<file path="src/rtl/sw_sel_pkg.sv">
// sw_sel_pkg: shared state encoding and one-hot helper for the sw_sel arbiter
package sw_sel_pkg;
   localparam logic [1:0] ST_IDLE  = 2'd0;
   localparam logic [1:0] ST_GRANT = 2'd1;
   localparam logic [1:0] ST_GAP   = 2'd2;
   localparam int MAX_SW = 32;
   typedef enum logic [1:0] {IDLE = ST_IDLE, GRANT = ST_GRANT, GAP = ST_GAP} state_t;
   function automatic logic [MAX_SW-1:0] onehot(input int unsigned idx);
      return MAX_SW'(1) << idx;
   endfunction
endpackage

</file>
<file path="src/rtl/sw_sel_arbiter_if.sv">
// sw_sel_arbiter_if: request/grant bundle between switch instances and the arbiter
//   req         : per-instance level request (requesters -> arbiter)
//   rel         : per-instance end-of-transfer strobe ("release" is a reserved word)
//   sel         : registered one-hot grant, feeds mux_top.sel
//   grant_id    : binary index of the granted instance, valid while busy
//   busy        : a grant is held
//   timeout_err : one-cycle pulse when a grant is revoked by timeout
interface sw_sel_arbiter_if #(
   parameter int NUM_SW_INST = 5,
   parameter int ID_WIDTH    = $clog2(NUM_SW_INST)
);
   logic [NUM_SW_INST-1:0] req;
   logic [NUM_SW_INST-1:0] rel;
   logic [NUM_SW_INST-1:0] sel;
   logic [ID_WIDTH-1:0]    grant_id;
   logic                   busy;
   logic                   timeout_err;
   modport master (output req, rel, input sel, grant_id, busy, timeout_err);
   modport slave  (input req, rel, output sel, grant_id, busy, timeout_err);
endinterface

</file>
<file path="src/rtl/rr_pick.sv">
// rr_pick: combinational rotating-priority search starting just above ptr
//   req   : request vector
//   ptr   : last granted index; search begins at (ptr+1) mod NUM_SW_INST
//   found : any request present
//   idx   : first requesting index in rotated order
module rr_pick #(
   parameter int NUM_SW_INST = 5,
   parameter int ID_WIDTH    = $clog2(NUM_SW_INST)
) (
   input  logic [NUM_SW_INST-1:0] req,
   input  logic [ID_WIDTH-1:0]    ptr,
   output logic                   found,
   output logic [ID_WIDTH-1:0]    idx
);
   logic [ID_WIDTH-1:0] j;
   // scan farthest offset first so the nearest requester is assigned last and wins
   always_comb begin
      found = 1'b0;
      idx   = '0;
      j     = '0;
      for (int k = NUM_SW_INST; k >= 1; k--) begin
         j = ID_WIDTH'((int'(ptr) + k) % NUM_SW_INST);
         if (req[j]) begin
            found = 1'b1;
            idx   = j;
         end
      end
   end
endmodule

</file>
<file path="src/rtl/sw_sel_arbiter.sv">
// sw_sel_arbiter: round-robin grant generator for the mux_top read-data select
//   clk   : rising-edge clock
//   rst_n : asynchronous active-low reset
//   bus   : slave side of sw_sel_arbiter_if (req/rel in; sel/grant_id/busy/timeout_err out)
module sw_sel_arbiter
   import sw_sel_pkg::*;
#(
   parameter int NUM_SW_INST = 5,
   parameter int TIMEOUT     = 16,
   parameter int ID_WIDTH    = $clog2(NUM_SW_INST),
   parameter int CNT_WIDTH   = $clog2(TIMEOUT)
) (
   input logic             clk,
   input logic             rst_n,
   sw_sel_arbiter_if.slave bus
);
   localparam logic [CNT_WIDTH-1:0] CNT_MAX = CNT_WIDTH'(TIMEOUT - 1);
   state_t                 state_q, state_d;
   logic [ID_WIDTH-1:0]    ptr_q, ptr_d, gid_q, gid_d, pick_idx;
   logic [CNT_WIDTH-1:0]   cnt_q, cnt_d;
   logic [NUM_SW_INST-1:0] sel_q, sel_d;
   logic                   busy_q, busy_d, tout_q, tout_d, pick_found;
   rr_pick #(.NUM_SW_INST(NUM_SW_INST), .ID_WIDTH(ID_WIDTH)) u_pick (
      .req   (bus.req),
      .ptr   (ptr_q),
      .found (pick_found),
      .idx   (pick_idx)
   );
   always_comb begin
      state_d = state_q;
      ptr_d   = ptr_q;
      cnt_d   = cnt_q;
      sel_d   = sel_q;
      gid_d   = gid_q;
      busy_d  = busy_q;
      tout_d  = 1'b0;
      case (state_q)
         GRANT: begin
            if (bus.rel[gid_q] || !bus.req[gid_q] || cnt_q == CNT_MAX) begin
               state_d = GAP;
               sel_d   = '0;
               busy_d  = 1'b0;
               // only the pure timeout path flags an error; release wins a tie
               tout_d  = bus.req[gid_q] && !bus.rel[gid_q];
            end else begin
               cnt_d = cnt_q + CNT_WIDTH'(1);
            end
         end
         default: begin
            // IDLE and GAP arbitrate identically; the GAP cycle itself is the bus turnaround
            state_d = pick_found ? GRANT : IDLE;
            sel_d   = pick_found ? NUM_SW_INST'(onehot(32'(pick_idx))) : '0;
            busy_d  = pick_found;
            gid_d   = pick_found ? pick_idx : gid_q;
            ptr_d   = pick_found ? pick_idx : ptr_q;
            cnt_d   = pick_found ? '0 : cnt_q;
         end
      endcase
   end
   always_ff @(posedge clk or negedge rst_n) begin
      if (!rst_n) begin
         state_q <= IDLE;
         ptr_q   <= ID_WIDTH'(NUM_SW_INST - 1);
         cnt_q   <= '0;
         sel_q   <= '0;
         gid_q   <= '0;
         busy_q  <= 1'b0;
         tout_q  <= 1'b0;
      end else begin
         state_q <= state_d;
         ptr_q   <= ptr_d;
         cnt_q   <= cnt_d;
         sel_q   <= sel_d;
         gid_q   <= gid_d;
         busy_q  <= busy_d;
         tout_q  <= tout_d;
      end
   end
   assign bus.sel         = sel_q;
   assign bus.grant_id    = gid_q;
   assign bus.busy        = busy_q;
   assign bus.timeout_err = tout_q;
endmodule

</file>
<file path="src/flat_wrapper.sv">
// flat-port wrapper written by rule: the top's interface ports become plain ports
module sw_sel_arbiter_flat import sw_sel_pkg::*;
#(
   parameter int NUM_SW_INST = 5,
   parameter int TIMEOUT     = 16,
   parameter int ID_WIDTH    = $clog2(NUM_SW_INST),
   parameter int CNT_WIDTH   = $clog2(TIMEOUT)
)
  (clk, rst_n, bus_req, bus_rel, bus_sel, bus_grant_id, bus_busy, bus_timeout_err);
  sw_sel_arbiter_if #(.NUM_SW_INST(NUM_SW_INST), .ID_WIDTH(ID_WIDTH)) bus_i ();
  input logic clk;
  input logic rst_n;
  input wire logic [$bits(bus_i.req)-1:0] bus_req;
  input wire logic [$bits(bus_i.rel)-1:0] bus_rel;
  output wire logic [$bits(bus_i.sel)-1:0] bus_sel;
  output wire logic [$bits(bus_i.grant_id)-1:0] bus_grant_id;
  output wire logic [$bits(bus_i.busy)-1:0] bus_busy;
  output wire logic [$bits(bus_i.timeout_err)-1:0] bus_timeout_err;
  assign bus_i.req = bus_req;
  assign bus_i.rel = bus_rel;
  assign bus_sel = bus_i.sel;
  assign bus_grant_id = bus_i.grant_id;
  assign bus_busy = bus_i.busy;
  assign bus_timeout_err = bus_i.timeout_err;
  sw_sel_arbiter #(.NUM_SW_INST(NUM_SW_INST), .TIMEOUT(TIMEOUT), .ID_WIDTH(ID_WIDTH), .CNT_WIDTH(CNT_WIDTH)) u_core (.clk(clk), .rst_n(rst_n), .bus(bus_i));
endmodule
</file>
<file path="config.mk">
export PLATFORM = ihp-sg13g2
export DESIGN_NAME = sw_sel_arbiter_flat
export DESIGN_NICKNAME = d
export VERILOG_FILES = /design/src/rtl/sw_sel_pkg.sv /design/src/rtl/sw_sel_arbiter_if.sv /design/src/rtl/rr_pick.sv /design/src/rtl/sw_sel_arbiter.sv /design/src/flat_wrapper.sv
export SDC_FILE = /design/constraint.sdc
export NUM_CORES = 1
export LEC_CHECK = 0
export BUFFER_PORTS_ARGS = -buffer_cell sg13g2_buf_1
export CORE_AREA = 18 18 86 89
export CTS_CLUSTER_DIAMETER = 80
export CTS_CLUSTER_SIZE = 8
export DETAILED_ROUTE_END_ITERATION = 6
export DIE_AREA = 0 0 104 107
export GPL_TIMING_DRIVEN = 0
export PLACE_DENSITY = 0.89
export RECOVER_POWER = 100
export SKIP_CTS_REPAIR_TIMING = 1
export SYNTH_ARGS = -nofsm -noshare
export SYNTH_HDL_FRONTEND = slang
export SYNTH_SLANG_ARGS = --single-unit
</file>
<file path="constraint.sdc">
create_clock -name clk -period 3.59 [get_ports clk]
set_input_delay 0.359 -clock clk [delete_from_list [all_inputs] [get_ports clk]]
set_output_delay 0.359 -clock clk [all_outputs]
set_load 0.02 [all_outputs]
</file>
<file path="ihp-sg13g2_excerpts/config.mk">
# Some lines of ihp-sg13g2/config.mk
# The design's config.mk overrides what is set with ?=.
export DONT_USE_CELLS += \
sg13g2_lgcp_1 \
sg13g2_sighold \
sg13g2_slgcp_1 \
sg13g2_dfrbp_2
export IO_PLACER_V ?= Metal2
export IO_PLACER_H ?= Metal3
export CORE_MARGIN ?= 17.5
export PLACE_DENSITY ?= 0.65
export MIN_ROUTING_LAYER    ?= Metal2
export MAX_ROUTING_LAYER    ?= Metal5
</file>
<file path="ihp-sg13g2_excerpts/tech.lef">
# Some lines of ihp-sg13g2/lef/sg13g2_tech.lef
LAYER Metal2
  TYPE ROUTING ;
  DIRECTION VERTICAL ;
  PITCH 0.48 ;
  WIDTH 0.20 ;
END Metal2
LAYER Metal3
  TYPE ROUTING ;
  DIRECTION HORIZONTAL ;
  PITCH 0.42 ;
  WIDTH 0.20 ;
END Metal3
LAYER Metal4
  TYPE ROUTING ;
  DIRECTION VERTICAL ;
  PITCH 0.48 ;
  WIDTH 0.20 ;
END Metal4
LAYER Metal5
  TYPE ROUTING ;
  DIRECTION HORIZONTAL ;
  PITCH 0.42 ;
  WIDTH 0.20 ;
END Metal5
# Some lines of ihp-sg13g2/lef/sg13g2_stdcell.lef
SITE CoreSite
  CLASS CORE ;
  SIZE 0.48 BY 3.78 ;
END CoreSite
</file>
<file path="ihp-sg13g2_excerpts/setRC.tcl">
# Some lines of ihp-sg13g2/setRC.tcl
# Resistance in kohm and capacitance in pF, per um of wire. Final timing uses extracted values instead.
set_layer_rc -layer Metal2 -resistance 2.53519E-03 -capacitance 1.69121E-04
set_layer_rc -layer Metal3 -resistance 1.54329E-03 -capacitance 1.82832E-04
set_layer_rc -layer Metal4 -resistance 6.31424E-04 -capacitance 1.66454E-04
set_layer_rc -layer Metal5 -resistance 6.84051E-04 -capacitance 8.57431E-05
set_wire_rc -signal -resistance 2.07259E-03 -capacitance 1.73072E-04
set_wire_rc -clock -resistance 2.48603E-03 -capacitance 1.44812E-04
</file>
<file path="ihp-sg13g2_excerpts/cells.lib">
/* Parts of the Liberty data used for synthesis and timing (excerpt, values as in the source).
   Cells: for some kinds of gate, the type with the most instances after synthesis (run 1). Some
   cells of the worst setup path after layout (run 1) are included. Delay tables are given for some
   arcs of that path, cut to the rows and columns near its slews and loads. Where several tables fit
   an arc's edges, the slowest sets its delay; tables that set no delay on this path are left out.
   Other cells, attributes and tables are omitted. */
/* ihp-sg13g2/lib/sg13g2_stdcell_typ_1p20V_25C.lib */
library (sg13g2_stdcell_typ_1p20V_25C) {
  delay_model : table_lookup;
  capacitive_load_unit (1,pf);
  leakage_power_unit : "1pW";
  time_unit : "1ns";
  voltage_unit : "1V";
  nom_temperature : 25;
  nom_voltage : 1.2;
  operating_conditions (sg13g2_stdcell_typ_1p20V_25C) {
    process : 1;
    temperature : 25;
    voltage : 1.2;
  }
  lu_table_template (TIMING_DELAY_7x7ds1) {
    variable_1 : input_net_transition;
    variable_2 : total_output_net_capacitance;
  }
  cell (sg13g2_a21oi_1) {
    area : 9.072;
    cell_leakage_power : 114.477;
    pin (Y) {
      direction : "output";
      function : "!((A1*A2)+B1)";
      max_capacitance : 0.3;
    }
    pin (A1) {
      direction : "input";
      capacitance : 0.00301392;
    }
    pin (A2) {
      direction : "input";
      capacitance : 0.00304949;
    }
    pin (B1) {
      direction : "input";
      capacitance : 0.00287829;
    }
  }
  cell (sg13g2_a221oi_1) {
    area : 14.5152;
    pin (Y) {
      direction : "output";
      function : "!((A1*A2)+(B1*B2)+C1)";
      max_capacitance : 0.3;
      timing () {
        related_pin : "A1";
        timing_sense : negative_unate;
        timing_type : combinational;
        when : "(A2 * B1 * !B2 * !C1)";
        cell_rise (TIMING_DELAY_7x7ds1) {
          index_1 ("0.0966, 0.174");
          index_2 ("0.001, 0.0234");
          values ( \
            "0.135137, 0.3378", \
            "0.154811, 0.360753" \
          );
        }
      }
      timing () {
        related_pin : "C1";
        timing_sense : negative_unate;
        timing_type : combinational;
        when : "(!A1 * !A2 * B1 * !B2)";
        cell_fall (TIMING_DELAY_7x7ds1) {
          index_1 ("0.0186, 0.0966, 0.174");
          index_2 ("0.001, 0.0234");
          values ( \
            "0.0251661, 0.0766591", \
            "0.0502462, 0.123242", \
            "0.0637931, 0.158347" \
          );
        }
      }
    }
    pin (A1) {
      direction : "input";
      capacitance : 0.00296655;
    }
    pin (A2) {
      direction : "input";
      capacitance : 0.00300247;
    }
    pin (B1) {
      direction : "input";
      capacitance : 0.00292453;
    }
    pin (B2) {
      direction : "input";
      capacitance : 0.00302059;
    }
    pin (C1) {
      direction : "input";
      capacitance : 0.0028559;
    }
  }
  cell (sg13g2_buf_1) {
    area : 7.2576;
    pin (X) {
      direction : "output";
      function : "A";
      max_capacitance : 0.3;
      timing () {
        related_pin : "A";
        timing_sense : positive_unate;
        timing_type : combinational;
        cell_rise (TIMING_DELAY_7x7ds1) {
          index_1 ("0.0186, 0.0966");
          index_2 ("0.0234, 0.039, 0.0648");
          values ( \
            "0.115315, 0.158891, 0.230819", \
            "0.149228, 0.192875, 0.26469" \
          );
        }
      }
    }
    pin (A) {
      direction : "input";
      capacitance : 0.00226339;
    }
  }
  cell (sg13g2_dfrbpq_1) {
    area : 48.9888;
    cell_leakage_power : 510.516;
    pin (Q) {
      direction : "output";
      function : "IQ";
      max_capacitance : 0.3;
      timing () {
        related_pin : "CLK";
        timing_sense : non_unate;
        timing_type : rising_edge;
        cell_rise (TIMING_DELAY_7x7ds1) {
          index_1 ("0.0186, 0.0966");
          index_2 ("0.001, 0.0234");
          values ( \
            "0.156312, 0.221556", \
            "0.193883, 0.259702" \
          );
        }
      }
    }
    pin (CLK) {
      direction : "input";
      capacitance : 0.00276968;
    }
    pin (D) {
      direction : "input";
      capacitance : 0.00141962;
    }
    pin (RESET_B) {
      direction : "input";
      capacitance : 0.00508666;
    }
    ff (IQ,IQN) {
      clear : "RESET_B'";
      clocked_on : "CLK";
      next_state : "D";
    }
  }
  cell (sg13g2_mux2_1) {
    area : 18.144;
    pin (X) {
      direction : "output";
      function : "(!S*A0)+(S*A1)";
      max_capacitance : 0.3;
      timing () {
        related_pin : "S";
        timing_sense : negative_unate;
        timing_type : combinational;
        when : "(A0 * !A1)";
        cell_fall (TIMING_DELAY_7x7ds1) {
          index_1 ("0.0966, 0.174");
          index_2 ("0.001, 0.0234");
          values ( \
            "0.171992, 0.237997", \
            "0.193266, 0.259153" \
          );
        }
      }
    }
    pin (A0) {
      direction : "input";
      capacitance : 0.00278055;
    }
    pin (A1) {
      direction : "input";
      capacitance : 0.00288461;
    }
    pin (S) {
      direction : "input";
      capacitance : 0.00505031;
    }
  }
  cell (sg13g2_nand2_1) {
    area : 7.2576;
    cell_leakage_power : 81.2456;
    pin (Y) {
      direction : "output";
      function : "!(A*B)";
      max_capacitance : 0.3;
      timing () {
        related_pin : "B";
        timing_sense : negative_unate;
        timing_type : combinational;
        cell_rise (TIMING_DELAY_7x7ds1) {
          index_1 ("0.0186, 0.0966, 0.174, 0.3294");
          index_2 ("0.0234, 0.039");
          values ( \
            "0.090237, 0.133536", \
            "0.133473, 0.178013", \
            "0.1681, 0.217453", \
            "0.222351, 0.284003" \
          );
        }
      }
    }
    pin (A) {
      direction : "input";
      capacitance : 0.00288593;
    }
    pin (B) {
      direction : "input";
      capacitance : 0.00297812;
    }
  }
  cell (sg13g2_nor2_1) {
    area : 7.2576;
    cell_leakage_power : 82.9235;
    pin (Y) {
      direction : "output";
      function : "!(A+B)";
      max_capacitance : 0.3;
    }
    pin (A) {
      direction : "input";
      capacitance : 0.00304068;
    }
    pin (B) {
      direction : "input";
      capacitance : 0.00291906;
    }
  }
  cell (sg13g2_nor3_1) {
    area : 9.072;
    pin (Y) {
      direction : "output";
      function : "!(A+B+C)";
      max_capacitance : 0.3;
      timing () {
        related_pin : "C";
        timing_sense : negative_unate;
        timing_type : combinational;
        cell_rise (TIMING_DELAY_7x7ds1) {
          index_1 ("0.0186, 0.0966");
          index_2 ("0.001, 0.0234");
          values ( \
            "0.05497, 0.255903", \
            "0.079928, 0.28532" \
          );
        }
      }
    }
    pin (A) {
      direction : "input";
      capacitance : 0.00301098;
    }
    pin (B) {
      direction : "input";
      capacitance : 0.00302226;
    }
    pin (C) {
      direction : "input";
      capacitance : 0.00289876;
    }
  }
  cell (sg13g2_o21ai_1) {
    area : 9.072;
    cell_leakage_power : 126.64;
    pin (Y) {
      direction : "output";
      function : "!((A1+A2)*B1)";
      max_capacitance : 0.3;
    }
    pin (A1) {
      direction : "input";
      capacitance : 0.00337155;
    }
    pin (A2) {
      direction : "input";
      capacitance : 0.0033406;
    }
    pin (B1) {
      direction : "input";
      capacitance : 0.00320963;
    }
  }
}
</file>
# Yosys cells after proc, flatten, opt, wreduce, memory -nomap -nowiden

Cells that the tools add are included.

Input port bits: 12
Register bits: 19
Word-level logic and storage cells: 75

Shift-type cells: 1
Divide/modulo/power cells: 5
Reduce and logical (&&, ||, !) cells: 8
Eq/ne operators: 4
$add $sub $neg: 6
Order comparisons: 6
Multiplexer cells: 37
Bitwise operators: 1

Operators by type and width:

| kind                    | count |
|---|---|
| $mod A32 B4 Y32 const B | 5 |
| $lt A3 B4 Y1 const B    | 6 |
| $bmux W1 S3             | 7 |
| $mux W1                 | 17 |
| $mux W3                 | 5 |
| $mux W5                 | 3 |
| $mux W4                 | 3 |
| $add A3 B2 Y4 const B   | 2 |
| $add A3 B3 Y4 const B   | 2 |
| $shl A1 B3 Y5 const A   | 1 |
| $add A3 B1 Y4 const B   | 1 |
| $add A4 B1 Y4 const B   | 1 |
| $eq A4 B4 Y1 const B    | 1 |
| $mux W2                 | 2 |
| $reduce_and A2 Y1       | 2 |
| $eq A2 B1 Y1 const B    | 1 |
| $logic_not A1 Y1        | 2 |
| $logic_or A1 B1 Y1      | 2 |
| $ne A2 B1 Y1 const B    | 1 |
| $ne A2 B2 Y1 const B    | 1 |
| $reduce_bool A2 Y1      | 1 |
| $logic_and A1 B1 Y1     | 1 |
| $not A1 Y1              | 1 |

# Longest topological paths before layout

Gate-level depths: netlist (run 1).

Depth after elaboration: 12
Depth in mapped cells: 11
Mapped depth without buffers: 8

# By module

From an unflattened synthesis (run 1), not the netlist that was laid out.

Cells, all modules: 194
Area, all modules: 2,619.9 sq um

By module, submodules not included:

| module         | times used | cells each | area each (sq um) |
|---|---|---|---|
| sw_sel_arbiter | 1          | 84         | 1,435.2 |
| rr_pick        | 1          | 110        | 1,184.7 |

# Worst setup path before layout (run 1)

No wires, ideal clock.

Path type: input -> register
From: in bus_req[2]
To: reg u_core.ptr_q[2]
Data required time: 3.468 ns
Path buffers: 1
Arrival: 1.507 ns
Setup time: 0.122 ns
Path slack: 1.960 ns
Stages on the path: 8
Cells stage by stage: buf_2 mux2_2 mux2_1 nand3b_1 a221oi_1 nand4_1 nand2_2 mux2_1

Longest elaborated chain between the ends: 8

Ends and longest elaborated chain:

| element                       | line                 | text |
|---|---|---|
| start: declaration            | flat_wrapper.sv:13   | `input wire logic [$bits(bus_i.req)-1:0] bus_req;` |
| $bmux W1 S3                   | rr_pick.sv:23        | `if (req[j]) begin` |
| $mux W1 (not written as such) | rr_pick.sv:23        |  |
| $mux W1 (5 in series)         | rr_pick.sv:23        |  |
| $reduce_and A2 Y1 (no line)   | --                   |  |
| end signal: assignment        | sw_sel_arbiter.sv:63 | `ptr_q <= ID_WIDTH'(NUM_SW_INST - 1);` |
| end signal: assignment        | sw_sel_arbiter.sv:71 | `ptr_q <= ptr_d;` |
| end: declaration              | sw_sel_arbiter.sv:19 | `logic [ID_WIDTH-1:0] ptr_q, ptr_d, gid_q, gid_d, pick_idx;` |

Parallel ways exist; a longest one is shown, timed or not. The select of a mux whose other input is x is not followed.
A chain may end at the register's enable or synchronous reset.

# Cells and area after synthesis (run 1), for the excerpt's cell types

Instances and area:

| cell             | count | total area (sq um) |
|---|---|---|
| o21ai_1          | 26    | 235.9 |
| nand2_1          | 18    | 130.6 |
| dfrbpq_1         | 16    | 783.8 |
| nor2_1           | 16    | 116.1 |
| a21oi_1          | 12    | 108.9 |
| mux2_1           | 11    | 199.6 |
| buf_1            | 10    | 72.6 |
| a221oi_1         | 7     | 101.6 |
| nor3_1           | 6     | 54.4 |
| other types (22) | 86    | 995.9 |
| total            | 208   | 2,799.4 |

# Worst setup path after layout (run 1), arc by arc

Extracted parasitics: loads include the wires, and delays are computed at the effective capacitance, not at the whole load.

Path type: register -> register
Clock arrival at the launching flip-flop: 0.1665 ns

Arcs:

| cell          | arc    | transitions | input wire delay (ns) | input slew (ns) | fanout | load capacitance (pF) | cell delay (ns) | output arrival (ns) |
|---|---|---|---|---|---|---|---|---|
| dfrbpq_1      | CLK->Q | rise->rise  | 0.0000                | 0.0420          | 2      | 0.0064                | 0.1832          | 0.3497 |
| buf_1         | A->X   | rise->rise  | 0.0000                | 0.0364          | 8      | 0.0494                | 0.1947          | 0.5445 |
| dlygate4sd3_1 | A->X   | rise->rise  | 0.0013                | 0.2057          | 3      | 0.0116                | 0.4619          | 1.0077 |
| buf_1         | A->X   | rise->rise  | 0.0001                | 0.0660          | 8      | 0.0412                | 0.1853          | 1.1931 |
| mux2_1        | S->X   | rise->fall  | 0.0005                | 0.1729          | 3      | 0.0148                | 0.2333          | 1.4269 |
| nor3_1        | C->Y   | fall->rise  | 0.0003                | 0.0704          | 2      | 0.0074                | 0.1297          | 1.5568 |
| a221oi_1      | C1->Y  | rise->fall  | 0.0000                | 0.1383          | 2      | 0.0077                | 0.0829          | 1.6397 |
| a221oi_1      | A1->Y  | fall->rise  | 0.0001                | 0.0966          | 3      | 0.0177                | 0.2860          | 1.9258 |
| nand4_1       | A->Y   | rise->fall  | 0.0004                | 0.2785          | 2      | 0.0080                | 0.1892          | 2.1155 |
| nand2_1       | B->Y   | fall->rise  | 0.0001                | 0.1549          | 5      | 0.0298                | 0.1793          | 2.2948 |
| mux2_1        | S->X   | rise->fall  | 0.0002                | 0.1574          | 1      | 0.0068                | 0.2056          | 2.5007 |

Arrival: 2.5008 ns
Data required time: 3.6465 ns
Path slack: 1.1457 ns

==> out/qor_table.md, run 1 <==
| Parameter | Value |
|:---|:---|
| Worst endpoint data arrival time | 2.50 ns |
| Total power per unit cell area | 341 nW/µm² |
| Combined flip-flop and latch cell area | 784 µm² |
| DR pass1 iterations | 4 |
| Top fanout value on the critical path | 8 |
| Count of filler cells inserted in the layout | 247 |
| Maximum root-to-sink buffer count | 2 |
| Multi-input combinational cell area | 1730 µm² |
| Worst-case setup slack after placement | 1.59 ns |
| Critical Path Source Type | flip-flop |
| Remaining max-slew budget at the tightest pin | 0.861 |
| Clock root buffer master | buf_2 |
| Width of the die | 104 µm |
| Final instance area | 3020 µm² |
| Floorplan die area | 11100 µm² |
| Final antenna-violating net count | 0 |
| Tmin final | 2.44 ns |
| Worst flop-to-flop path startpoint | u_core.bus.grant_id[0]$_DFFE_PN0P_ |
| Launching element of the worst setup path | u_core.bus.grant_id[0]$_DFFE_PN0P_ |
| Worst path setup slack after routing | 1.15 ns |
| Area of the core | 4600 µm² |
| Routed WL | 5.74 mm |
| Result of the run | completed |
| Fraction of layout cells with a size suffix above 1 | 0.0524 |
| Area delta synth->final | 7.97% |
| Wire length of the first global-routing pass | 9.51 mm |
| Clock-pin transition on the worst setup and hold timing paths | 0.05 ns |
| Final count of negative-setup-slack endpoints | 0 |
| Antenna violations before repair | 0 |
| Power after layout | 1.03 mW |
| Number of nets in the synthesized netlist | 220 |
| Max-fanout violation count | 0 |
| Skew-Pair Late Insertion Delay | 0.17 ns |
| DPL Wire Length | 4.59 mm |
| Placed standard-cell area | 3050 µm² |
| Metal3 WL post-DR | 2.58 mm |
| Terminus of the critical flop-to-flop path | u_core.ptr_q[2]$_DFFE_PN1P_ |
| Crit path capture type | flip-flop |
| Timing-limited maximum frequency | 409 MHz |
| Vias in the first global route | 1586 |
| Static Leak | 112 nW |
| Metal2 Routed Length | 2.52 mm |
| Chip Height | 107 µm |
| CTS Buf Count | 5 |
| Routed vias | 1655 |
| I/O pins | 22 |
| Max Cap Viol | 0 |
| Number of cells produced by synthesis | 208 |
| Min-delay worst type | reg -> reg |
| Max Slew Vio Count | 0 |
| Tap cells | 0 |
| Critical path type | reg -> reg |
| Post-synthesis instance area | 2800 µm² |
| Sum Neg Setup Slack | 0 ns |
| Reg-to-reg setup timing slack | 1.15 ns |
| Total number of H-tree levels | 2 |
| Area share of the largest cell type after synthesis | 0.280 |
| Global route overflow | 0 |
| Cell depth of the worst flop-to-flop path | 10 |
| Synth top area cells | dfrbpq_1, o21ai_1, mux2_1 |
| # diodes | 0 |
| Routed via count divided by cell count | 6.67 |
| Largest area contributor in the synthesized netlist | dfrbpq_1 |
| Final Cycle Share | 0.681 |
| Site row count | 18 |
| Pin count of the biggest net entering global routing | 9 |
| Netlist cell types | 31 |
| TritonCTS clock tree | done |
| Post-synthesis sequential element count | 16 |
| IR drop worst, VDD | 2580 µV |
| Capturing instance or port of the critical path | u_core.ptr_q[2]$_DFFE_PN1P_ |
| Average wire per cell in the routed design | 23.1 µm |
| Number of hold-slack violations in the final timing report | 0 |
| Setup repair after global routing missed its margin | no |
| Number of warnings issued by yosys | 1 |
| Initial DRC Count | 168 |
| Required time of the critical path | 3.65 ns |
| Clock tree sinks | 16 |
| Port buffer count | 18 |
| Final clock skew | 0.00639 ns |
| Metal4 WL post-DR | 620 µm |
| Hold wc startpoint | u_core.bus.sel[4]$_DFFE_PN0P_ |
| Mean cell area of the mapped netlist | 13.5 µm² |
| Portion of the post-synthesis area used by sequential elements | 0.280 |
| Worst Tran Pin Value | 0.349 ns |
| Final weighted congestion of routability-driven global placement | 0.495 |
| # nets final | 262 |
| Effective utilization at floorplan | 0.608 |
| Global Route Usage Sum | 0.0765 |
| DRC violation count after routing | 0 |
==> Yosys cell counts, drive strengths merged <==
cell,count
nand2b,8
nor2b,8
a221oi,7
nor4,2
mux4,2
nor3,6
a21oi,13
buf,18
dfrbpq,16
and2,10
a21o,10
nand3b,5
xnor2,2
nand4,1
and3,3
a22oi,5
or2,4
nand3,4
nor2,16
mux2,12
nand2,19
and4,1
inv,10
o21ai,26
==> flip-flops by register name (all words and copies together) (netlist names) <==
name and cells:
u_core.bus.timeout_err 1, u_core.ptr_q 1, u_core.bus.sel 5, u_core.state_q 2, u_core.bus.grant_id 3, u_core.cnt_q 4
==> power breakdown <==
group / switching (mW) / total, mW / internal [mW]
registers: 0.0209 / 0.339 / 0.318
logic: 0.359 / 0.628 / 0.269
clock network: 0.0352 / 0.0628 / 0.0275
==> stage by stage <==
| stage | hold slack (ns) | util | std cells |
|---|---|---|---|
| 2_1_floorplan | 0.297 | - | 208 |
| 3_3_place_gp | 0.273 | 0.636 | 226 |
| 3_5_place_dp | 0.286 | 0.663 | 243 |
| 4_1_cts | 0.299 | 0.673 | 248 |
| 5_1_grt | 0.329 | 0.656 | 248 |
| 6_report | 0.296 | 0.656 | 248 |
==> cells by family after synthesis <==
logic type / share of synthesized area
compound gates: 0.229
xor+xnor: 0.0104
buf+inv: 0.0998
flops: 0.280
mux: 0.106
simple gates: 0.275
==> critical path, cell delays in order (launching register included) <==
cell	delay (ns)
dfrbpq_1	0.18
buf_1	0.19
dlygate4sd3_1	0.46
buf_1	0.19
mux2_1	0.23
nor3_1	0.13
a221oi_1	0.08
a221oi_1	0.29
nand4_1	0.19
nand2_1	0.18
mux2_1	0.21
==> worst min path at each step <==
stage	end	cells past startpoint	slack [ns]
after floorplan	u_core.cnt_q[2]$_DFFE_PN0P_	2	0.30
final	u_core.bus.sel[4]$_DFFE_PN0P_	2	0.30
after detailed placement	u_core.bus.sel[4]$_DFFE_PN0P_	2	0.29
after global routing	u_core.bus.sel[4]$_DFFE_PN0P_	2	0.33
after CTS	u_core.bus.sel[4]$_DFFE_PN0P_	2	0.30
after global placement	u_core.bus.sel[4]$_DFFE_PN0P_	2	0.27
==> cell usage in the layout, fill, tap and decap left out <==
cell type / instances
mux4_1: 2
xnor2_1: 2
and2_1: 10
a21oi_1: 13
a21o_1: 10
a22oi_1: 5
nor3_1: 6
nand2_1: 19
inv_2: 1
buf_2: 10
nand2b_1: 8
inv_1: 9
nand3_1: 4
nand3b_1: 5
a221oi_1: 7
and3_1: 3
buf_1: 46
nor4_1: 2
o21ai_1: 26
buf_4: 1
dlygate4sd3_1: 1
nand4_1: 1
and4_1: 1
or2_1: 4
mux2_1: 11
dfrbpq_1: 16
nor2b_1: 8
nor2_1: 16
mux2_2: 1
==> final cells by class <==
class                           count  area share
Buffer                             18      0.0516
Clock buffer                        5      0.0150
Inverter                           10      0.0186
Multi-Input combinational cell    164       0.571
Sequential cell                    16       0.259
Timing Repair Buffer               35      0.0840
==> routing by layer <==
layer | global-route usage | share of wire | vias to the layer above
Metal5 | 0 | 0.0024 | -
Metal4 | 0.00915 | 0.11 | 2
Metal3 | 0.116 | 0.45 | 110
Metal2 | 0.194 | 0.44 | 720
Metal1 | - | - | 823
(Power assumes the default switching activity.)
==> inputs of run 2 (changes only) <==
--- a/config.mk
+++ b/config.mk
@@ -5,14 +5,15 @@
 export SDC_FILE = /design/constraint.sdc
 export NUM_CORES = 1
 export LEC_CHECK = 0
+export ABC_AREA = 1
 export BUFFER_PORTS_ARGS = -buffer_cell sg13g2_buf_1
-export CORE_AREA = 18 18 86 89
+export CORE_AREA = 18 18 85 88
 export CTS_CLUSTER_DIAMETER = 80
 export CTS_CLUSTER_SIZE = 8
 export DETAILED_ROUTE_END_ITERATION = 6
-export DIE_AREA = 0 0 104 107
+export DIE_AREA = 0 0 103 106
 export GPL_TIMING_DRIVEN = 0
-export PLACE_DENSITY = 0.89
+export PLACE_DENSITY = 0.85
 export RECOVER_POWER = 100
 export SKIP_CTS_REPAIR_TIMING = 1
 export SYNTH_ARGS = -nofsm -noshare
==> constraint.sdc (replaced) <==
create_clock -name clk -period 2.4 [get_ports clk]
set_input_delay 0.24 -clock clk [delete_from_list [all_inputs] [get_ports clk]]
set_output_delay 0.24 -clock clk [all_outputs]
set_load 0.02 [all_outputs]
==> run 2 against run 1 <==
Against the previous run:
- critical path depth is 8 higher
- via count fell by 15%
- clock skew is 0.0031 ns lower
- highest routed layer unchanged
- largest cell class unchanged
- cell count grew 2.4%
- area after synthesis down 10%
- utilization fell by 5.5 points
- setup slack got worse by 0.80 ns
- register-to-register slack got worse by 0.80 ns
- hold slack got worse by 0.0015 ns
==> out/qor_table.md, run 2 <==
| Parameter | Value | Delta |
|:---|:---|:---|
| DPL Wire Length | 3.83 mm | -16% |
| Number of cells produced by synthesis | 224 | +7.7% |
| Average wire per cell in the routed design | 18.2 µm | -21% |
| Total number of H-tree levels | 2 | unchanged |
| I/O pins | 22 | unchanged |
| Skew-Pair Late Insertion Delay | 0.18 ns | about the same |
| Chip Height | 106 µm | -0.93% |
| DR pass1 iterations | 4 | unchanged |
| Routed WL | 4.62 mm | -19% |
| Pin count of the biggest net entering global routing | 9 | unchanged |
| Area delta synth->final | 8.42% |  |
| Most common library cells after synthesis | nand2_1, inv_1, nor2_1 |  |
| Required time of the critical path | 2.45 ns | -1.20 ns |
| Portion of the post-synthesis area used by sequential elements | 0.311 | +0.0310 |
| Floorplan die area | 10900 µm² | -1.9% |
| Clock tree sinks | 16 | unchanged |
| Result of the run | completed |  |
| Final antenna-violating net count | 0 | unchanged |
| Final weighted congestion of routability-driven global placement | 0.458 | -7.6% |
| Port buffer count | 21 | +3 |
| # diodes | 0 | unchanged |
| Maximum root-to-sink buffer count | 2 | unchanged |
| Worst endpoint data arrival time | 2.11 ns | -0.39 ns |
| Number of nets in the synthesized netlist | 236 | +7.3% |
| Critical Path Source Type | flip-flop |  |
| Remaining max-slew budget at the tightest pin | 0.878 | +0.0171 |
| Number of warnings issued by yosys | 1 | unchanged |
| Global route overflow | 0 | unchanged |
| Vias in the first global route | 1388 | -12% |
| Largest area contributor in the synthesized netlist | dfrbpq_1 |  |
| Worst Tran Pin Value | 0.306 ns | -0.0430 ns |
| Final count of negative-setup-slack endpoints | 0 | unchanged |
| Synth top area cells | dfrbpq_1, nand2_1, nand2_2 |  |
| Top library cells by usage in the layout, fill and taps aside | nand2_1, buf_1, nor2_1 |  |
| Worst path setup slack after routing | 0.343 ns | -0.803 ns |
| Routed vias | 1403 | -15% |
| Effective utilization at floorplan | 0.555 | -0.0528 |
| Area share of the largest cell type after synthesis | 0.311 | +0.0310 |
| Layer with the highest usage | Metal2 |  |
| Sum Neg Setup Slack | 0 ns | unchanged |
| Setup repair after global routing missed its margin | no |  |
| Tmin final | 2.06 ns | -0.387 ns |
| Antenna violations before repair | 0 | unchanged |
| Max-fanout violation count | 0 | unchanged |
| Most common library cell in the layout ignoring fill and taps | nand2_1 |  |
| Min-delay worst type | reg -> reg |  |
| Post-synthesis instance area | 2520 µm² | -10% |
| Metal2 Track Usage GR | 0.168 | -0.0256 |
| Max Cap Viol | 0 | unchanged |
| # nets final | 268 | +2.3% |
| Number of hold-slack violations in the final timing report | 0 | unchanged |
| DRC violation count after routing | 0 | unchanged |
| Area of the core | 4540 µm² | -1.4% |
| Metal3 track demand over resource in global routing | 0.0996 | -0.0162 |
| Global Route Usage Sum | 0.0644 | -0.0121 |
| Number of flip-flops under the largest register name | 5 | unchanged |
| Site row count | 18 | unchanged |
| Top fanout value on the critical path | 8 | unchanged |
| Mean cell area of the mapped netlist | 11.3 µm² | -16% |
| Primary flip-flop cell chosen by synthesis mapping | dfrbpq_1 |  |
| Critical path type | reg -> reg |  |
| Finished Core Util | 0.602 | -0.0545 |
| Wire length of the first global-routing pass | 7.86 mm | -17% |
| Tap cells | 0 | unchanged |
| Timing-limited maximum frequency | 486 MHz | +19% |
| Routed via count divided by cell count | 5.52 | -17% |
| Fraction of layout cells with a size suffix above 1 | 0.122 | +0.0696 |
| CTS Buf Count | 5 | unchanged |
| Most frequent cell after synthesis | nand2_1 |  |
| Worst-case setup slack after placement | 0.459 ns | -1.13 ns |
| Max Slew Vio Count | 0 | unchanged |
| Initial DRC Count | 94 | -44% |
| Crit path capture type | flip-flop |  |
| Metal4 Use GR | 0 | -0.00915 |
| Final Cycle Share | 0.857 | +0.176 |
| Clock-pin transition on the worst setup and hold timing paths | 0.05 ns | about the same |
| Reg-to-reg setup timing slack | 0.34 ns | -0.80 ns |
| Final clock skew | 0.00325 ns | -0.00315 ns |
| Clock root buffer master | buf_2 |  |
| Netlist cell types | 24 | -23% |
| Width of the die | 103 µm | -0.96% |
| Post-synthesis sequential element count | 16 | unchanged |
| TritonCTS clock tree | done |  |
## run 2: cell count changes in the layout (fill, tap and decap cells not counted), moves of 10 or more
cell,delta
inv_1,+16
nor2_1,+10
nand3_1,+15
nand2_1,+55
buf_1,-19
a21o_1,-10
o21ai_1,-14
nand2_2,+17
mux2_1,-11
## run 2: cell families after synthesis
group | synth area share
xor+xnor | 0.00576
flops | 0.311
simple gates | 0.484
buf+inv | 0.104
compound gates | 0.0950
## run 2: layout make-up
cell class | instances | area (µm²)
fillers | 286 | 1810
clock buffers | 5 | 45.4
inverters | 29 | 180
plain buffers | 4 | 83.5
repair buffers | 25 | 181
multi-input cells | 175 | 1460
flip-flops and latches | 16 | 784
## run 2: metal layers
| metal | routed length, µm | vias up |
|---|---|---|
| Metal4 | 129 | 3 |
| Metal1 | - | 778 |
| Metal3 | 1990 | 32 |
| Metal2 | 2490 | 590 |
| Metal5 | 14 | - |
## run 2: worst paths after layout
check	start	endpoint	depth (start not counted)
hold / removal	u_core.bus.sel[1]$_DFFE_PN0P_	u_core.bus.sel[1]$_DFFE_PN0P_	2
min in group asynchronous	rst_n	u_core.bus.grant_id[1]$_DFFE_PN0P_	2
setup reg to reg	u_core.bus.grant_id[0]$_DFFE_PN0P_	u_core.cnt_q[3]$_DFFE_PN0P_	18
setup / recovery	u_core.bus.grant_id[0]$_DFFE_PN0P_	u_core.cnt_q[3]$_DFFE_PN0P_	18
max in group asynchronous	rst_n	u_core.cnt_q[1]$_DFFE_PN0P_	2
hold reg to reg	u_core.bus.sel[1]$_DFFE_PN0P_	u_core.bus.sel[1]$_DFFE_PN0P_	2
## run 2: critical path, cell delays in order, from the launching register on
cell and delay [ns]:
dfrbpq_1 0.23, buf_16 0.09, buf_1 0.22, nand2_1 0.14, nand2_2 0.09, nand2_1 0.14, nand2_1 0.08, nand2_1 0.06
nand2_1 0.07, nand2_1 0.06, nand2_1 0.05, nand2_2 0.07, nor2_1 0.11, inv_2 0.04, nor2_1 0.07, nor2_1 0.13
inv_4 0.06, nand2_2 0.10, o21ai_1 0.11
## run 2: metrics by stage
stage          hold slack [ns]  area, µm²  std cells
3_5_place_dp             0.283       2700        249
3_3_place_gp             0.282       2670        245
2_1_floorplan            0.289       2520        224
6_report                 0.295       2730        254
5_1_grt                  0.315       2730        254
4_1_cts                  0.299       2750        254
Power of run 2 is left out: the tool's default activity adds up to more than one toggle a clock period on the data nets, which glitch-free logic cannot reach.
==> inputs of run 3 (changes only) <==
--- a/config.mk
+++ b/config.mk
@@ -7,13 +7,14 @@
 export LEC_CHECK = 0
 export ABC_AREA = 1
 export BUFFER_PORTS_ARGS = -buffer_cell sg13g2_buf_1
-export CORE_AREA = 18 18 85 88
+export CORE_AREA = 18 18 84 87
+export CTS_BUF_LIST = sg13g2_buf_4 sg13g2_buf_8
 export CTS_CLUSTER_DIAMETER = 80
 export CTS_CLUSTER_SIZE = 8
 export DETAILED_ROUTE_END_ITERATION = 6
-export DIE_AREA = 0 0 103 106
+export DIE_AREA = 0 0 102 105
 export GPL_TIMING_DRIVEN = 0
-export PLACE_DENSITY = 0.85
+export PLACE_DENSITY = 0.87
 export RECOVER_POWER = 100
 export SKIP_CTS_REPAIR_TIMING = 1
 export SYNTH_ARGS = -nofsm -noshare
==> run 3 against run 2 <==
Against the previous run:
- global-route usage grew 0.12 points
- clock skew decreased by 0.00094 ns
- critical path depth is the same
- clock-buffer cell count did not move
- setup slack gained 0.051 ns
- sequential cell count did not move
- critical endpoint unchanged
==> out/qor_table.md, run 3 (synthesis results as in run 2) <==
| Parameter | Value | Delta |
|:---|:---|:---|
| Global Route Usage Sum | 0.0656 | +0.00120 |
| Antenna violations before repair | 0 | unchanged |
| Number of flip-flops under the largest register name | 5 | unchanged |
| TritonCTS clock tree | done |  |
| Tmin final | 2.01 ns | -0.0507 ns |
| Routed vias | 1375 | -2.0% |
| Number of hold-slack violations in the final timing report | 0 | unchanged |
| Setup repair after global routing missed its margin | no |  |
| # diodes | 0 | unchanged |
| Metal3 track demand over resource in global routing | 0.0882 | -0.0114 |
| Chip Height | 105 µm | -0.94% |
| Top library cells by usage in the layout, fill and taps aside | nand2_1, buf_1, inv_1 |  |
| Metal2 Track Usage GR | 0.190 | +0.0218 |
| Area delta synth->final | 9.72% |  |
| Top fanout value on the critical path | 8 | unchanged |
| Worst endpoint data arrival time | 2.05 ns | -0.06 ns |
| Initial DRC Count | 83 | -12% |
| Global route overflow | 0 | unchanged |
| Width of the die | 102 µm | -0.97% |
| Final Cycle Share | 0.836 | -0.0211 |
| Combined flip-flop and latch cell area | 784 µm² | unchanged |
| Fraction of layout cells with a size suffix above 1 | 0.126 | +0.00394 |
| Critical path type | reg -> reg |  |
| Floorplan die area | 10700 µm² | -1.9% |
| Max Slew Vio Count | 0 | unchanged |
| Worst Tran Pin Value | 0.264 ns | -0.0424 ns |
| DRC violation count after routing | 0 | unchanged |
| Multi-input combinational cell area | 1470 µm² | +0.50% |
| Final clock skew | 0.00231 ns | -0.000936 ns |
| Final antenna-violating net count | 0 | unchanged |
| Most common library cell in the layout ignoring fill and taps | nand2_1 |  |
| Skew-Pair Late Insertion Delay | 0.18 ns | about the same |
| I/O pins | 22 | unchanged |
| Routed WL | 4.54 mm | -1.8% |
| Tap cells | 0 | unchanged |
| Routed via count divided by cell count | 5.41 | -2.0% |
| Sum Neg Setup Slack | 0 ns | unchanged |
| Finished Core Util | 0.618 | +0.0161 |
| Total number of H-tree levels | 2 | unchanged |
| Max-fanout violation count | 0 | unchanged |
| Max Cap Viol | 0 | unchanged |
| DR pass1 iterations | 5 | +1 |
| Wire length of the first global-routing pass | 8.00 mm | +1.8% |
| Result of the run | completed |  |
| Maximum root-to-sink buffer count | 2 | unchanged |
| Layer with the highest usage | Metal2 |  |
| Placed insts | 249 | unchanged |
| Timing-limited maximum frequency | 498 MHz | +2.5% |
| Crit path capture type | flip-flop |  |
| Final weighted congestion of routability-driven global placement | 0.465 | +1.6% |
| # nets final | 268 | unchanged |
| Count of filler cells inserted in the layout | 268 | -6.3% |
| Final count of negative-setup-slack endpoints | 0 | unchanged |
| DPL Wire Length | 3.82 mm | -0.27% |
| Required time of the critical path | 2.45 ns | about the same |
| Clock-pin transition on the worst setup and hold timing paths | 0.03 ns | -0.02 ns |
| CTS Buf Count | 5 | unchanged |
| Site row count | 18 | unchanged |
| Port buffer count | 21 | unchanged |
| Vias in the first global route | 1431 | +3.1% |
| Remaining max-slew budget at the tightest pin | 0.895 | +0.0169 |
| Metal4 Use GR | 0 | unchanged |
| Clock tree sinks | 16 | unchanged |
| Min-delay worst type | in -> async |  |
| Effective utilization at floorplan | 0.563 | +0.00810 |
| Average wire per cell in the routed design | 17.9 µm | -1.8% |
| Critical Path Source Type | flip-flop |  |
| Clock root buffer master | buf_4 |  |
| Pin count of the biggest net entering global routing | 9 | unchanged |
| Non-filler cells, final | 254 | unchanged |
| Area of the core | 4470 µm² | -1.4% |
-- run 3: critical path: stages, from the launching register on --
cell and delay (ns):
dfrbpq_1 0.22, buf_16 0.09, buf_1 0.23, nand2_1 0.12, nand2_1 0.13, nand2_1 0.16
nand2_1 0.08, nand2_1 0.05, nand2_1 0.07, nand2_1 0.06, nand2_1 0.05, nand2_2 0.08
nor2_2 0.07, inv_1 0.04, nor2_2 0.07, nor2_2 0.08, inv_4 0.05, nand2_2 0.10
o21ai_1 0.11
-- run 3: area by class of cell --
type / count / share of cell area
inverter: 29 / 0.0643
buffer: 4 / 0.0302
multi-input combinational: 175 / 0.530
clock buffer: 5 / 0.0262
timing repair buffer: 25 / 0.0656
sequential: 16 / 0.283
-- run 3: final timing paths --
check	startpoint	end	slack, ns	cells after the start
worst min register to register	u_core.bus.sel[0]$_DFFE_PN0P_	u_core.bus.sel[0]$_DFFE_PN0P_	0.29	2
worst max register to register	u_core.bus.grant_id[0]$_DFFE_PN0P_	u_core.cnt_q[3]$_DFFE_PN0P_	0.39	18
worst max-delay path	u_core.bus.grant_id[0]$_DFFE_PN0P_	u_core.cnt_q[3]$_DFFE_PN0P_	0.39	18
min in group clk	u_core.bus.sel[0]$_DFFE_PN0P_	u_core.bus.sel[0]$_DFFE_PN0P_	0.29	2
max in group asynchronous	rst_n	u_core.cnt_q[3]$_DFFE_PN0P_	1.63	3
worst min-delay path	rst_n	u_core.cnt_q[2]$_DFFE_PN0P_	0.23	1
-- run 3: stage by stage --
stage,area (µm²),hold slack (ns),worst slack [ns]
3_5_place_dp,2700,0.285,0.493
3_3_place_gp,2670,0.282,0.781
5_1_grt,2770,0.222,0.138
2_1_floorplan,2520,0.289,1.01
4_1_cts,2770,0.227,0.476
6_report,2770,0.233,0.394
-- run 3: routing by layer --
metal | part of all wire | routed length [µm] | vias to the layer above
Metal1 | - | - | 775
Metal2 | 0.57 | 2590 | 575
Metal3 | 0.38 | 1740 | 25
Metal4 | 0.046 | 209 | 0
Metal5 | 0 | 0 | -
Power of run 3 is left out for the same reason.
